===== config.mk =====
export PLATFORM = ihp-sg13g2
export DESIGN_NAME = gray_step_decoder
export DESIGN_NICKNAME = d
export VERILOG_FILES = /design/src/rtl/gray_pkg.sv /design/src/rtl/gray2bin_comb.sv /design/src/rtl/gray_step_decoder.sv
export SDC_FILE = /design/constraint.sdc
export NUM_CORES = 1
export LEC_CHECK = 0
export BUFFER_PORTS_ARGS = -buffer_cell sg13g2_buf_2
export CORE_MARGIN = 30
export CORE_UTILIZATION = 58
export CTS_BUF_LIST = sg13g2_buf_4 sg13g2_buf_8
export CTS_CLUSTER_DIAMETER = 60
export DETAILED_ROUTE_END_ITERATION = 8
export GPL_TIMING_DRIVEN = 0
export PLACE_DENSITY = 0.94
export SYNTH_ARGS = -nofsm -noshare
export SYNTH_HDL_FRONTEND = slang
export SYNTH_SLANG_ARGS = --single-unit

===== constraint.sdc =====
create_clock -name clk -period 1.94 [get_ports clk]
set_clock_uncertainty 0.2 [all_clocks]
set_input_delay 0.485 -clock clk [delete_from_list [all_inputs] [get_ports clk]]
set_output_delay 0.485 -clock clk [all_outputs]
set_load 0.03 [all_outputs]

===== src/rtl/gray_pkg.sv =====
// Shared definitions for the Gray-code datapath: default width, decoder FSM states,
// and width-agnostic Gray/popcount helpers (callers zero-extend narrower values to 32 bits).
package gray_pkg;

    localparam int GRAY_WIDTH = 4;

    typedef enum logic [0:0] {
        EMPTY    = 1'b0,
        TRACKING = 1'b1
    } state_t;

    // Zero-extended inputs decode correctly: the leading zeros leave the low bits untouched.
    function automatic logic [31:0] gray2bin(input logic [31:0] g);
        logic [31:0] b;
        b[31] = g[31];
        for (int i = 30; i >= 0; i--) begin
            b[i] = b[i+1] ^ g[i];
        end
        return b;
    endfunction

    function automatic logic [5:0] popcount(input logic [31:0] v);
        logic [5:0] c;
        c = 6'd0;
        for (int i = 0; i < 32; i++) begin
            c = c + {5'd0, v[i]};
        end
        return c;
    endfunction

endpackage


===== src/rtl/gray2bin_comb.sv =====
// Purely combinational WIDTH-bit Gray-to-binary decoder.
module gray2bin_comb #(
    parameter int WIDTH = 4
) (
    input  logic [WIDTH-1:0] gray_i,
    output logic [WIDTH-1:0] bin_o
);

    // Prefix-XOR from the MSB down.
    always_comb begin
        logic [WIDTH-1:0] b;
        b[WIDTH-1] = gray_i[WIDTH-1];
        for (int i = WIDTH - 2; i >= 0; i--) begin
            b[i] = b[i+1] ^ gray_i[i];
        end
        bin_o = b;
    end

endmodule


===== src/rtl/gray_step_decoder.sv =====
// Gray receive stage: registered decode plus single-step legality, direction
// and wrap-around tracking against the previously accepted sample.
module gray_step_decoder
    import gray_pkg::*;
#(
    parameter int WIDTH  = GRAY_WIDTH,
    parameter int WRAP_W = 8
) (
    input  logic              clk,
    input  logic              rst,
    input  logic              in_valid,
    input  logic [WIDTH-1:0]  in_gray,
    output logic              out_valid,
    output logic [WIDTH-1:0]  out_bin,
    output logic              dir_up,
    output logic              step_err,
    output logic              err_sticky,
    output logic [WRAP_W-1:0] wrap_cnt
);

    localparam logic [WIDTH-1:0]  BIN_MAX  = {WIDTH{1'b1}};
    localparam logic [WIDTH-1:0]  BIN_ZERO = {WIDTH{1'b0}};
    localparam logic [WIDTH-1:0]  BIN_ONE  = {{(WIDTH-1){1'b0}}, 1'b1};
    localparam logic [WRAP_W-1:0] WRAP_ONE = {{(WRAP_W-1){1'b0}}, 1'b1};

    state_t             state_q, state_d;
    logic [WIDTH-1:0]   prev_gray_q, prev_gray_d;
    logic [WIDTH-1:0]   prev_bin_q, prev_bin_d;
    logic               out_valid_q, out_valid_d;
    logic [WIDTH-1:0]   out_bin_q, out_bin_d;
    logic               dir_up_q, dir_up_d;
    logic               step_err_q, step_err_d;
    logic               err_sticky_q, err_sticky_d;
    logic [WRAP_W-1:0]  wrap_cnt_q, wrap_cnt_d;

    logic [WIDTH-1:0]   bin_s;
    logic [5:0]         hd_s;

    gray2bin_comb #(.WIDTH(WIDTH)) u_dec (
        .gray_i (in_gray),
        .bin_o  (bin_s)
    );

    assign hd_s = popcount(32'(in_gray ^ prev_gray_q));

    // Next-state: every accepted sample is decoded and becomes the new reference.
    always_comb begin
        state_d      = state_q;
        prev_gray_d  = prev_gray_q;
        prev_bin_d   = prev_bin_q;
        out_valid_d  = 1'b0;
        out_bin_d    = out_bin_q;
        dir_up_d     = dir_up_q;
        step_err_d   = 1'b0;
        err_sticky_d = err_sticky_q;
        wrap_cnt_d   = wrap_cnt_q;
        if (in_valid) begin
            out_valid_d = 1'b1;
            out_bin_d   = bin_s;
            prev_gray_d = in_gray;
            prev_bin_d  = bin_s;
            state_d     = TRACKING;
            case (state_q)
                EMPTY: begin
                    step_err_d = 1'b0;
                end
                TRACKING: begin
                    if (hd_s == 6'd0) begin
                        step_err_d = 1'b0;
                    end else if (hd_s == 6'd1) begin
                        dir_up_d = (bin_s == prev_bin_q + BIN_ONE);
                        if (prev_bin_q == BIN_MAX && bin_s == BIN_ZERO) begin
                            wrap_cnt_d = wrap_cnt_q + WRAP_ONE;
                        end else if (prev_bin_q == BIN_ZERO && bin_s == BIN_MAX) begin
                            wrap_cnt_d = wrap_cnt_q - WRAP_ONE;
                        end else begin
                            wrap_cnt_d = wrap_cnt_q;
                        end
                    end else begin
                        // Multi-bit jump: flag it, keep direction/wrap, resync on this sample.
                        step_err_d   = 1'b1;
                        err_sticky_d = 1'b1;
                    end
                end
                default: begin
                    state_d = EMPTY;
                end
            endcase
        end else begin
            out_valid_d = 1'b0;
        end
    end

    // State and registered outputs; reset drops any same-cycle sample.
    always_ff @(posedge clk) begin
        if (rst) begin
            state_q      <= EMPTY;
            prev_gray_q  <= BIN_ZERO;
            prev_bin_q   <= BIN_ZERO;
            out_valid_q  <= 1'b0;
            out_bin_q    <= BIN_ZERO;
            dir_up_q     <= 1'b0;
            step_err_q   <= 1'b0;
            err_sticky_q <= 1'b0;
            wrap_cnt_q   <= {WRAP_W{1'b0}};
        end else begin
            state_q      <= state_d;
            prev_gray_q  <= prev_gray_d;
            prev_bin_q   <= prev_bin_d;
            out_valid_q  <= out_valid_d;
            out_bin_q    <= out_bin_d;
            dir_up_q     <= dir_up_d;
            step_err_q   <= step_err_d;
            err_sticky_q <= err_sticky_d;
            wrap_cnt_q   <= wrap_cnt_d;
        end
    end

    assign out_valid  = out_valid_q;
    assign out_bin    = out_bin_q;
    assign dir_up     = dir_up_q;
    assign step_err   = step_err_q;
    assign err_sticky = err_sticky_q;
    assign wrap_cnt   = wrap_cnt_q;

endmodule

* Word level (Yosys, flattened, before mapping)
Cells that the tools add are included.
** Word-level totals
- Output and inout bits :: 16
- Memories :: 0
- Bits in writable memories :: 0
- Latch bits :: 0
- Register bits :: 21
- Memory bits (read-only) :: 0
** Operators by class
- Bitwise operators :: 8
- Equal/unequal tests :: 4
- Shifts and indexed selects :: 0
- Reduce and logical (&&, ||, !) cells :: 10
- Divide/modulo/power cells :: 0
- Muxes and demuxes :: 6
- $lt $le $gt $ge :: 0
- $mul :: 0
- $add $sub $neg :: 34
** Operator list (count)
- $add A6 B1 Y6 const B :: 26
- $mux W8 :: 2
- $add A8 B1 Y8 const B :: 1
- $eq A4 B4 Y1 const B :: 2
- $logic_not A4 Y1 :: 2
- $reduce_and A4 Y1 :: 2
- $sub A8 B1 Y8 const B :: 1
- $add A5 B1 Y6 const B :: 1
- $eq A6 B1 Y1 const B :: 1
- $logic_not A6 Y1 :: 1
- $add A4 B1 Y5 const B :: 1
- $reduce_and A5 Y1 :: 1
- $add A3 B1 Y4 :: 1
- $add A4 B1 Y4 const B :: 1
- $eq A4 B4 Y1 :: 1
- $not A1 Y1 :: 4
- $xor A4 B4 Y4 :: 1
- $add A2 B1 Y3 :: 1
- $mux W1 :: 3
- $xor A1 B1 Y1 :: 3
- $add A1 B1 Y2 :: 1
- $logic_and A1 B1 Y1 :: 2
- $pmux W1 S2 :: 1
- $reduce_bool A2 Y1 :: 1
- $reduce_or A2 Y1 :: 1

* Longest topological paths before layout
Gate-level depths: netlist of the first run.
- Depth after elaboration :: 36
- Mapped depth :: 8
- Mapped depth without buffers :: 6

* Cells and area by module
A second synthesis of the first run with hierarchy kept.
** Unflattened totals
- Cells, all modules :: 160
- Area, all modules :: 2492.9 sq um
** Modules (own cells, without submodules)
- gray_step_decoder :: cells each 155, area an instance 2427.6 sq um, instances 1
- gray2bin_comb :: cells each 5, area an instance 65.3 sq um, instances 1

* Least setup slack after synthesis of the first run
OpenSTA, ideal clock, no wires.
- Path type :: input to register
- Start point :: input port in_gray[3]
- End point :: register wrap_cnt_q[3] (netlist: wrap_cnt[3])
- Arrival :: 1.456 ns
- Stages on the path :: 7
- Slack :: 0.161 ns
- Library setup time :: 0.124 ns
- Path buffers :: 1
- Data required time :: 1.616 ns
- Path through :: buf_8 -> nand2b_1 -> nor4_2 -> mux2_2 -> nor4_1 -> xnor2_1 -> nor2_1
** Between the ends
- Longest elaborated chain between the ends :: 33
** RTL lines
- start: declaration :: RTL line gray_step_decoder.sv:12 : input logic [WIDTH-1:0] in_gray,
- $xor A4 B4 Y4 :: RTL line gray_step_decoder.sv:44 : assign hd_s = popcount(32'(in_gray ^ prev_gray_q));
- $add A3 B1 Y4 :: RTL line gray_pkg.sv:26 : c = c + {5'd0, v[i]};
- $add A4 B1 Y5 :: RTL line gray_pkg.sv:26
- $add A5 B1 Y6 :: RTL line gray_pkg.sv:26
- $add A6 B1 Y6 (26 in a row) :: RTL line gray_pkg.sv:26
- $logic_not A6 Y1 :: RTL line gray_step_decoder.sv:68 : if (hd_s == 6'd0) begin
- $not A1 Y1 (no line)
- $reduce_and A5 Y1 (no line)
- end signal: assignment :: RTL line gray_step_decoder.sv:105 : wrap_cnt_q <= {WRAP_W{1'b0}};
- end signal: assignment :: RTL line gray_step_decoder.sv:115 : wrap_cnt_q <= wrap_cnt_d;
- end: declaration :: RTL line gray_step_decoder.sv:34 : logic [WRAP_W-1:0] wrap_cnt_q, wrap_cnt_d;
Several ways; a longest one is shown, not always the timed one.
A chain may end at the register's enable or synchronous reset.

* Worst setup path after layout of the first run
- Start point :: input port in_gray[2]
- End point :: register wrap_cnt_q[5] (netlist: wrap_cnt[5])
** Between the ends
- Longest elaborated chain between the ends :: 34
** RTL lines (RTL line)
- $xor A4 B4 Y4 :: gray_step_decoder.sv:44
- $add A2 B1 Y3 :: gray_pkg.sv:26
- $add A3 B1 Y4 :: gray_pkg.sv:26
- $add A4 B1 Y5 :: gray_pkg.sv:26
- $add A5 B1 Y6 :: gray_pkg.sv:26
- $add A6 B1 Y6 (26 in a row) :: gray_pkg.sv:26
- $logic_not A6 Y1 :: gray_step_decoder.sv:68
- $not A1 Y1 (no line)
- $reduce_and A5 Y1 (no line)
Several ways; a longest one is shown, not always the timed one.

==> results.yml, run 1 <==
floorplanning:
  tap_cells: 0
  die_h_um: 123
  rows: 16
  die_area_um2: 15200
  num_io_pins: 23
  initial_core_util: 0.612
  core_um2: 3800
  die_w_um: 123
power_and_ir_drop:
  internal_power_uw: 713
  pwr-share-clk: 0.206
  ir_drop_uv: 2400
  p_per_area_nw_per_um2: 319
  switchingPower_uw: 160
  p_leak_nw: 83.7
  power_frac_seq: 0.668
  p_comb_frac: 0.126
  netSwitchingFraction: 0.183
clock_tree:
  clk_pin_slew_ns: 0.04
  cts_max_level: 2
  clkSinkCount: 20
  cts_buffer_depth: 2
  clk_latency_ns: 0.19
  cts-buffers-inserted: 5
  cts_tree: "built"
  post-cts-setup-buffer-count: 0
  hold_buffers: 0
  cts-resized-gates: 0
  clockRootBuffer: "buf_4"
yosys:
  yosys_warnings: 1
  synth.avg_cell_area_um2: 15.6
  synth_area_um2: 2330
  yosysSeqAreaShare: 0.421
  ys_ff_latch: 20
  syn-instance-count: 149
  synth_cell_types: 29
route:
  drc: 0
  vias_per_cell: 5.99
  wirelength_mm: 4.49
  vias: 1175
  ant_nets: 0
  dr.pass1.iters: 6
  wire_per_inst_um: 22.9
  first_iter_violations: 94
place:
  post-place-ws_ns: -0.0150
  place.detailed.hpwl_mm: 3.63
  place_congestion: 0.502
  portBuffers: 20
sta:
  hold_viol: 0
  clock.fmax_mhz: 554
  min_period_ns: 1.80
  setup_viol: 0
  max_slew_margin: 0.859
  drv_fanout: 0
  holdWs_ns: 0.117
  tightest_slew_ns: 0.353
  final_max_slew_viol_count: 0
  layout_setup_ws_ns: 0.136
  min_period_over_period: 0.930
  rsz0062_at_grt: "no"
setup_path:
  cp_slowest_cell: "nor4_2"
  worstPathCellList: "buf_2 -> or2_1 -> nor4_2 -> a21oi_2 -> or3_1 -> or3_1 -> a21oi_1"
  critPathMaxStageDelay_ns: 0.32
  cp_top_family: "simple AND/OR/NAND/NOR gates"
  cp_num_buf_inv: 1
  crit_type: "input pin to flip-flop"
  crit_fanout: 7
  cp_common_cell: "or3_1"
  critPathArrivalTime_ns: 1.66
  end_kind: "flip-flop"
  crit_required_ns: 1.79
  cp-start-kind: "input pin"
grt:
  grt_pass1_vias: 1132
  grt-ovfl-total: 0
  antenna_found_initial: 0
  grt_pass1_wl_mm: 7.11
  grt_use_total: 0.0408
  grt_max_degree: 9
finish:
  drive_above_1_share: 0.158
  layout.nets: 205
  layout_common_cells: "dfrbpq_1 (20), tiehi (20), buf_2 (20)"
  fill_cells: 161
  diodes: 0
  area_growth_syn_to_layout_pct: 17.8
hold_path:
  hold_path_class: "flip-flop to flip-flop"
job:
  max_cap_viol_count: 0
status:
  outcome: "completed"
-- per-stage QoR --
| step | TNS [ns] | utilization | cells | area (um^2) | power [mW] |
|---|---|---|---|---|---|
| 3_3_place_gp | 0 | 0.696 | 188 | 2650 | 0.690 |
| 6_report | 0 | 0.720 | 196 | 2740 | 0.873 |
| 5_1_grt | 0 | 0.720 | 196 | 2740 | 0.901 |
| 2_1_floorplan | 0 | - | 168 | 2460 | 0.666 |
| 4_1_cts | 0 | 0.720 | 196 | 2740 | 0.874 |
| 3_5_place_dp | -0.0452 | 0.701 | 191 | 2670 | 0.698 |
-- area by class of cell --
| cell class | count | area (um^2) | area share |
|---|---|---|---|
| clock buffers | 5 | 72.6 | 0.0265 |
| repair buffers | 23 | 203 | 0.0742 |
| tie cells | 20 | 145 | 0.0530 |
| plain buffers | 7 | 67.1 | 0.0245 |
| inverters | 4 | 21.8 | 0.00795 |
| multi-input cells | 117 | 1250 | 0.456 |
| flip-flops and latches | 20 | 980 | 0.358 |
-- power by group through the flow --
| stage | logic (mW) | clock network, mW | registers [mW] |
|---|---|---|---|
| global route | 0.120 | 0.195 | 0.585 |
| finish | 0.110 | 0.180 | 0.584 |
| floorplan | 0.0704 | 0 | 0.596 |
| detailed placement | 0.108 | 0 | 0.590 |
| CTS | 0.108 | 0.182 | 0.584 |
| global placement | 0.101 | 0 | 0.589 |
-- registers in the layout, summed over array words and instances, names as in the netlist --
| register | cells |
|---|---|
| step_err | 1 |
| out_valid | 1 |
| err_sticky | 1 |
| wrap_cnt | 8 |
| dir_up | 1 |
| state_q | 1 |
| prev_gray_q | 4 |
| out_bin | 3 |
-- cell families after synthesis --
kind of cell           synth area share
buffers and inverters            0.0382
AND/OR/NAND/NOR                   0.288
flip-flops                        0.421
AO/OA/AOI/OAI                    0.0952
XOR/XNOR                          0.106
other                           0.00312
multiplexers                     0.0484
-- routing by layer --
metal / vias to the layer above / GRT usage / wire length (um)
Metal5: - / 0 / 0
Metal4: 0 / 0.00119 / 283
Metal3: 56 / 0.0515 / 1620
Metal2: 510 / 0.119 / 2580
Metal1: 609 / - / -
-- worst paths after layout --
kind	to	slack (ns)	from	cells after the start
max	wrap_cnt[5]	0.14	in_gray[2]	7
min	err_sticky	0.12	err_sticky	2
max reg2reg	wrap_cnt[5]	0.22	out_bin[2]	6
min reg2reg	err_sticky	0.12	err_sticky	2
-- worst reg2reg max path: stages, from the launching register on --
cell and delay [ns]:
dfrbpq_1 0.27, nand3_1 0.19, nor4_2 0.32, a21oi_2 0.15, or3_1 0.21, or3_1 0.16
a21oi_1 0.08
-- cell usage after synthesis, drive strengths merged --
cell type,instances,area share
xnor2,8,0.050
mux2,6,0.048
buf,7,0.029
or4,1,0.0062
tiehi,1,0.0031
xor2,9,0.056
nor3,7,0.027
nor2b,5,0.020
nor2,16,0.050
and2,3,0.012
a221oi,3,0.019
nand4,1,0.0047
nand2,9,0.030
and3,1,0.0055
nor4,9,0.047
or3,4,0.022
nand3,2,0.0078
or2,2,0.0078
dfrbpq,20,0.42
o21ai,5,0.020
a21oi,14,0.057
inv,4,0.0094
and4,1,0.0062
nand2b,11,0.043
Note: power is estimated with default switching activity, not from simulation.
==> run 2, diff against run 1 <==
Settings changed: CTS_BUF_LIST sg13g2_buf_4 sg13g2_buf_8 to sg13g2_buf_8, GPL_TIMING_DRIVEN 0 to unset.
==> run 2 against run 1 <==
  * Power is 13% higher
  * Global-route usage is 0.16 points higher
  * Final cell count is 1.5% higher
  * Fmax is 2.2% lower
  * Highest routed layer unchanged
  * Routed wire length is 6.1% higher
==> results.yml, run 2 (synthesis results as in run 1) <==
clock_tree:
  hold_buffers: 0
  clockRootBuffer: "buf_8"
  cts_max_level: 2
  cts-buffers-inserted: 5
  clkSinkCount: 20
  cts_tree: "built"
  clk_latency_ns: 0.14
  cts_buffer_depth: 2
  clk_pin_slew_ns: 0.03
power_and_ir_drop:
  p_per_area_nw_per_um2: 354
  p_leak_nw: 78.7
  power_uw: 990
  ir_drop_uv: 2090
sta:
  drv_fanout: 0
  tightest_slew_ns: 0.255
  min_period_over_period: 0.951
  clock.fmax_mhz: 542
  final_max_slew_viol_count: 0
  hold_viol: 0
  min_period_ns: 1.85
  layout_setup_ws_ns: 0.0943
  fin_tns_setup_ns: 0
  max_slew_margin: 0.898
  holdWs_ns: 0.109
  setup_viol: 0
  rsz0062_at_grt: "no"
route:
  wire_per_inst_um: 23.9
  vias_per_cell: 6.05
  metal3_length_mm: 1.71
  metal4WireLength_um: 251
  dr.pass1.iters: 4
  wirelength_mm: 4.76
  ant_nets: 0
  metal2Wirelength_mm: 2.79
  first_iter_violations: 76
  vias: 1203
  drc: 0
setup_path:
  cp-start-kind: "input pin"
  reg2reg_slack_ns: 0.22
  crit_fanout: 8
  end_kind: "flip-flop"
  r2r_end: "wrap_cnt[2]"
  reg2reg_from: "out_bin[2]"
  ff2ff_path_depth: 7
  critPathArrivalTime_ns: 1.67
  crit_required_ns: 1.76
  crit_type: "input pin to flip-flop"
floorplanning:
  die_h_um: 123
  die_area_um2: 15200
  tap_cells: 0
  die_w_um: 123
  num_io_pins: 23
  initial_core_util: 0.612
  core_um2: 3800
  rows: 16
status:
  outcome: "completed"
grt:
  grt_max_degree: 9
  grt_pass1_vias: 1157
  grt_use_total: 0.0423
  antenna_found_initial: 0
  grt-ovfl-total: 0
  grt_pass1_wl_mm: 7.35
hold_path:
  hold_path_class: "flip-flop to flip-flop"
  hold_end: "err_sticky"
  worstHoldStart: "err_sticky"
  whs_path_depth: 2
place:
  place_congestion: 0.503
  place.detailed.hpwl_mm: 3.73
  portBuffers: 22
  post-place-ws_ns: -0.0374
finish:
  final_common_cell: "buf_2"
  layout_common_cells: "buf_2 (23), dfrbpq_1 (20), tiehi (20)"
  diodes: 0
  drive_above_1_share: 0.166
  largest_reg_flops: 8
  area_growth_syn_to_layout_pct: 20.2
  layout.nets: 208
  final_util: 0.735
job:
  max_cap_viol_count: 0
## run 2: changes by cell type in the layout (fill, tap and decap cells not counted)
cell	previous run	this run
buf_2	20	23
buf_1	9	10
buf_4	5	0
buf_8	1	5
## run 2: critical path, cell delays in order
cell and delay, ns:
buf_2 0.10, nand2b_1 0.14, nor4_2 0.26, buf_1 0.15, a21oi_2 0.06, nor3_1 0.19, o21ai_1 0.12, mux2_1 0.16
## run 2: per-layer routing
metal   share of wire  vias up  track usage
Metal5              0        -            0
Metal1              -      612            -
Metal4          0.053        0            0
Metal2           0.59      542        0.122
Metal3           0.36       49       0.0557
## run 2: repair_timing
action	4_1_cts	5_1_grt
setup endpoints to repair	0	3
resized for setup	0	0
setup buffers	0	2
## run 2: area by class of cell
type	count	area, um^2
clock buffers	5	118
fillers	172	1010
inverters	4	21.8
multi-input cells	117	1250
flip-flops and latches	20	980
tie cells	20	145
repair buffers	33	281
## run 2: per-stage QoR
step,instance area (um^2),cells
5_1_grt,2800,199
2_1_floorplan,2460,168
4_1_cts,2780,197
6_report,2800,199
3_3_place_gp,2660,192
3_5_place_dp,2660,192
## run 2: worst max path at each step
stage / slack [ns] / end / from / depth (start not counted)
finish: 0.09 / wrap_cnt[2] / in_gray[3] / 8
global route: 0.03 / wrap_cnt[2] / in_gray[3] / 8
CTS: 0.1 / wrap_cnt[5] / in_gray[3] / 7
detailed placement: -0.04 / wrap_cnt[5] / in_gray[3] / 7
global placement: 0.03 / wrap_cnt[2] / in_gray[3] / 7
floorplan: 0.16 / wrap_cnt[3] / in_gray[3] / 7
## run 2: report_power, final
| part | switching (mW) | total (mW) | internal [mW] |
|---|---|---|---|
| Clock | 0.103 | 0.292 | 0.189 |
| Sequential | 0.0101 | 0.586 | 0.576 |
| Combinational | 0.0662 | 0.112 | 0.0456 |
==> run 3, diff against run 2 <==
Settings changed: BUFFER_PORTS_ARGS -buffer_cell sg13g2_buf_2 to unset, CORE_AREA set to 30 30 93 96, CORE_MARGIN 30 to unset, CORE_UTILIZATION 58 to unset, DIE_AREA set to 0 0 123 126, DONT_BUFFER_PORTS set to 1, PLACE_DENSITY 0.94 to 0.89.
==> run 3 against run 2 <==
  * First-iteration DRC count increased by 6.6%
  * Highest routed layer unchanged
  * Sequential cell count unchanged
  * Worst setup slack improved by 0.16 ns
  * Count of clock-buffer cells in the layout unchanged
  * Combinational power decreased by 25%
  * Via count decreased by 8.9%
  * Routed wire length decreased by 9.6%
  * Non-clock buffer count decreased by 27
  * Fmax increased by 9.3%
==> results.yml, run 3 (synthesis results as in run 1) <==
grt:
  antenna_found_initial: 0
  grt_max_degree: 22
  grt_pass1_wl_mm: 6.73
  grt-ovfl-total: 0
  grt_pass1_vias: 1046
  grt_use_total: 0.0395
floorplanning:
  initial_core_util: 0.580
  rows: 17
  die_h_um: 126
  die_area_um2: 15500
  tap_cells: 0
  die_w_um: 123
  num_io_pins: 23
  core_um2: 4010
sta:
  rsz0062_at_grt: "no"
  tightest_slew_ns: 0.330
  holdWs_ns: 0.109
  drv_fanout: 0
  max_slew_margin: 0.868
  fin_tns_setup_ns: 0
  final_max_slew_viol_count: 0
  setup_viol: 0
  min_period_ns: 1.69
  clock.fmax_mhz: 592
  min_period_over_period: 0.871
  hold_viol: 0
setup_path:
  crit_type: "input pin to flip-flop"
  cp-start-kind: "input pin"
  crit_required_ns: 1.76
  crit_fanout: 7
  critPathArrivalTime_ns: 1.51
  end_kind: "flip-flop"
route:
  ant_nets: 0
  vias_per_cell: 6.37
  vias: 1096
  wirelength_mm: 4.30
  first_iter_violations: 81
  dr.pass1.iters: 4
  wire_per_inst_um: 25.0
  drc: 0
power_and_ir_drop:
  p_leak_nw: 101
  switchingPower_uw: 161
  p_comb_frac: 0.088
  power_frac_seq: 0.611
  netSwitchingFraction: 0.167
  p_per_area_nw_per_um2: 376
  pwr-share-clk: 0.301
  internal_power_uw: 801
  ir_drop_uv: 5520
  power_uw: 961
clock_tree:
  hold_buffers: 0
  cts_buffer_depth: 2
  clkSinkCount: 20
  post-cts-setup-buffer-count: 0
  cts_max_level: 2
  cts-buffers-inserted: 5
  clockRootBuffer: "buf_8"
  cts-resized-gates: 0
  clk_pin_slew_ns: 0.03
  cts_tree: "built"
  clk_latency_ns: 0.14
finish:
  diodes: 0
  regArea_um2: 980
  multi_input_area_um2: 1250
  layout_common_cells: "dfrbpq_1 (20), tiehi (20), nor2_1 (16)"
  drive_above_1_share: 0.0581
  fill_cells: 214
  layout.nets: 181
  area_growth_syn_to_layout_pct: 9.98
  largest_reg_flops: 8
status:
  outcome: "completed"
place:
  portBuffers: 0
  place.detailed.hpwl_mm: 3.42
  place_congestion: 0.495
job:
  max_cap_viol_count: 0
hold_path:
  hold_path_class: "flip-flop to flip-flop"
-- run 3: per-stage QoR --
step	setup WS, ns	utilization	cells	cell area, um^2
3_5_place_dp	0.0988	0.609	167	2440
2_1_floorplan	0.161	-	168	2460
5_1_grt	0.154	0.638	172	2560
4_1_cts	0.245	0.638	172	2560
6_report	0.251	0.638	172	2560
3_3_place_gp	0.0900	0.609	167	2440
-- run 3: metal layers --
metal   global-route usage  up-vias  wire length, um
Metal1                   -      555                -
Metal5                   0        -                0
Metal2               0.115      490             2440
Metal4                   0        0              254
Metal3              0.0513       51             1610
-- run 3: critical path, stage by stage --
cell	delay [ns]
xor2_1	0.12
xor2_1	0.25
xor2_1	0.17
mux2_1	0.18
nor4_1	0.16
mux2_1	0.14
-- run 3: cell type report --
cell class	count	area share
multi-input combinational	117	0.489
sequential	20	0.383
tie	20	0.0567
clock buffer	5	0.0461
timing repair buffer	6	0.0170
inverter	4	0.00851
-- run 3: power by group through the flow --
stage	combinational (mW)	clock (mW)	sequential, mW
final	0.0845	0.289	0.588
after global routing	0.0934	0.311	0.589
after CTS	0.0827	0.295	0.588
after detailed placement	0.0824	0	0.592
after global placement	0.0790	0	0.592
after floorplan	0.0704	0	0.596
-- run 3: worst paths after layout --
| path | slack (ns) | startpoint | cells after the start | end |
|---|---|---|---|---|
| max reg2reg | 0.30 | out_bin[1] | 6 | wrap_cnt[5] |
| min reg2reg | 0.11 | prev_gray_q[2] | 2 | prev_gray_q[2] |
| max | 0.25 | in_gray[2] | 6 | dir_up |
| min | 0.11 | prev_gray_q[2] | 2 | prev_gray_q[2] |
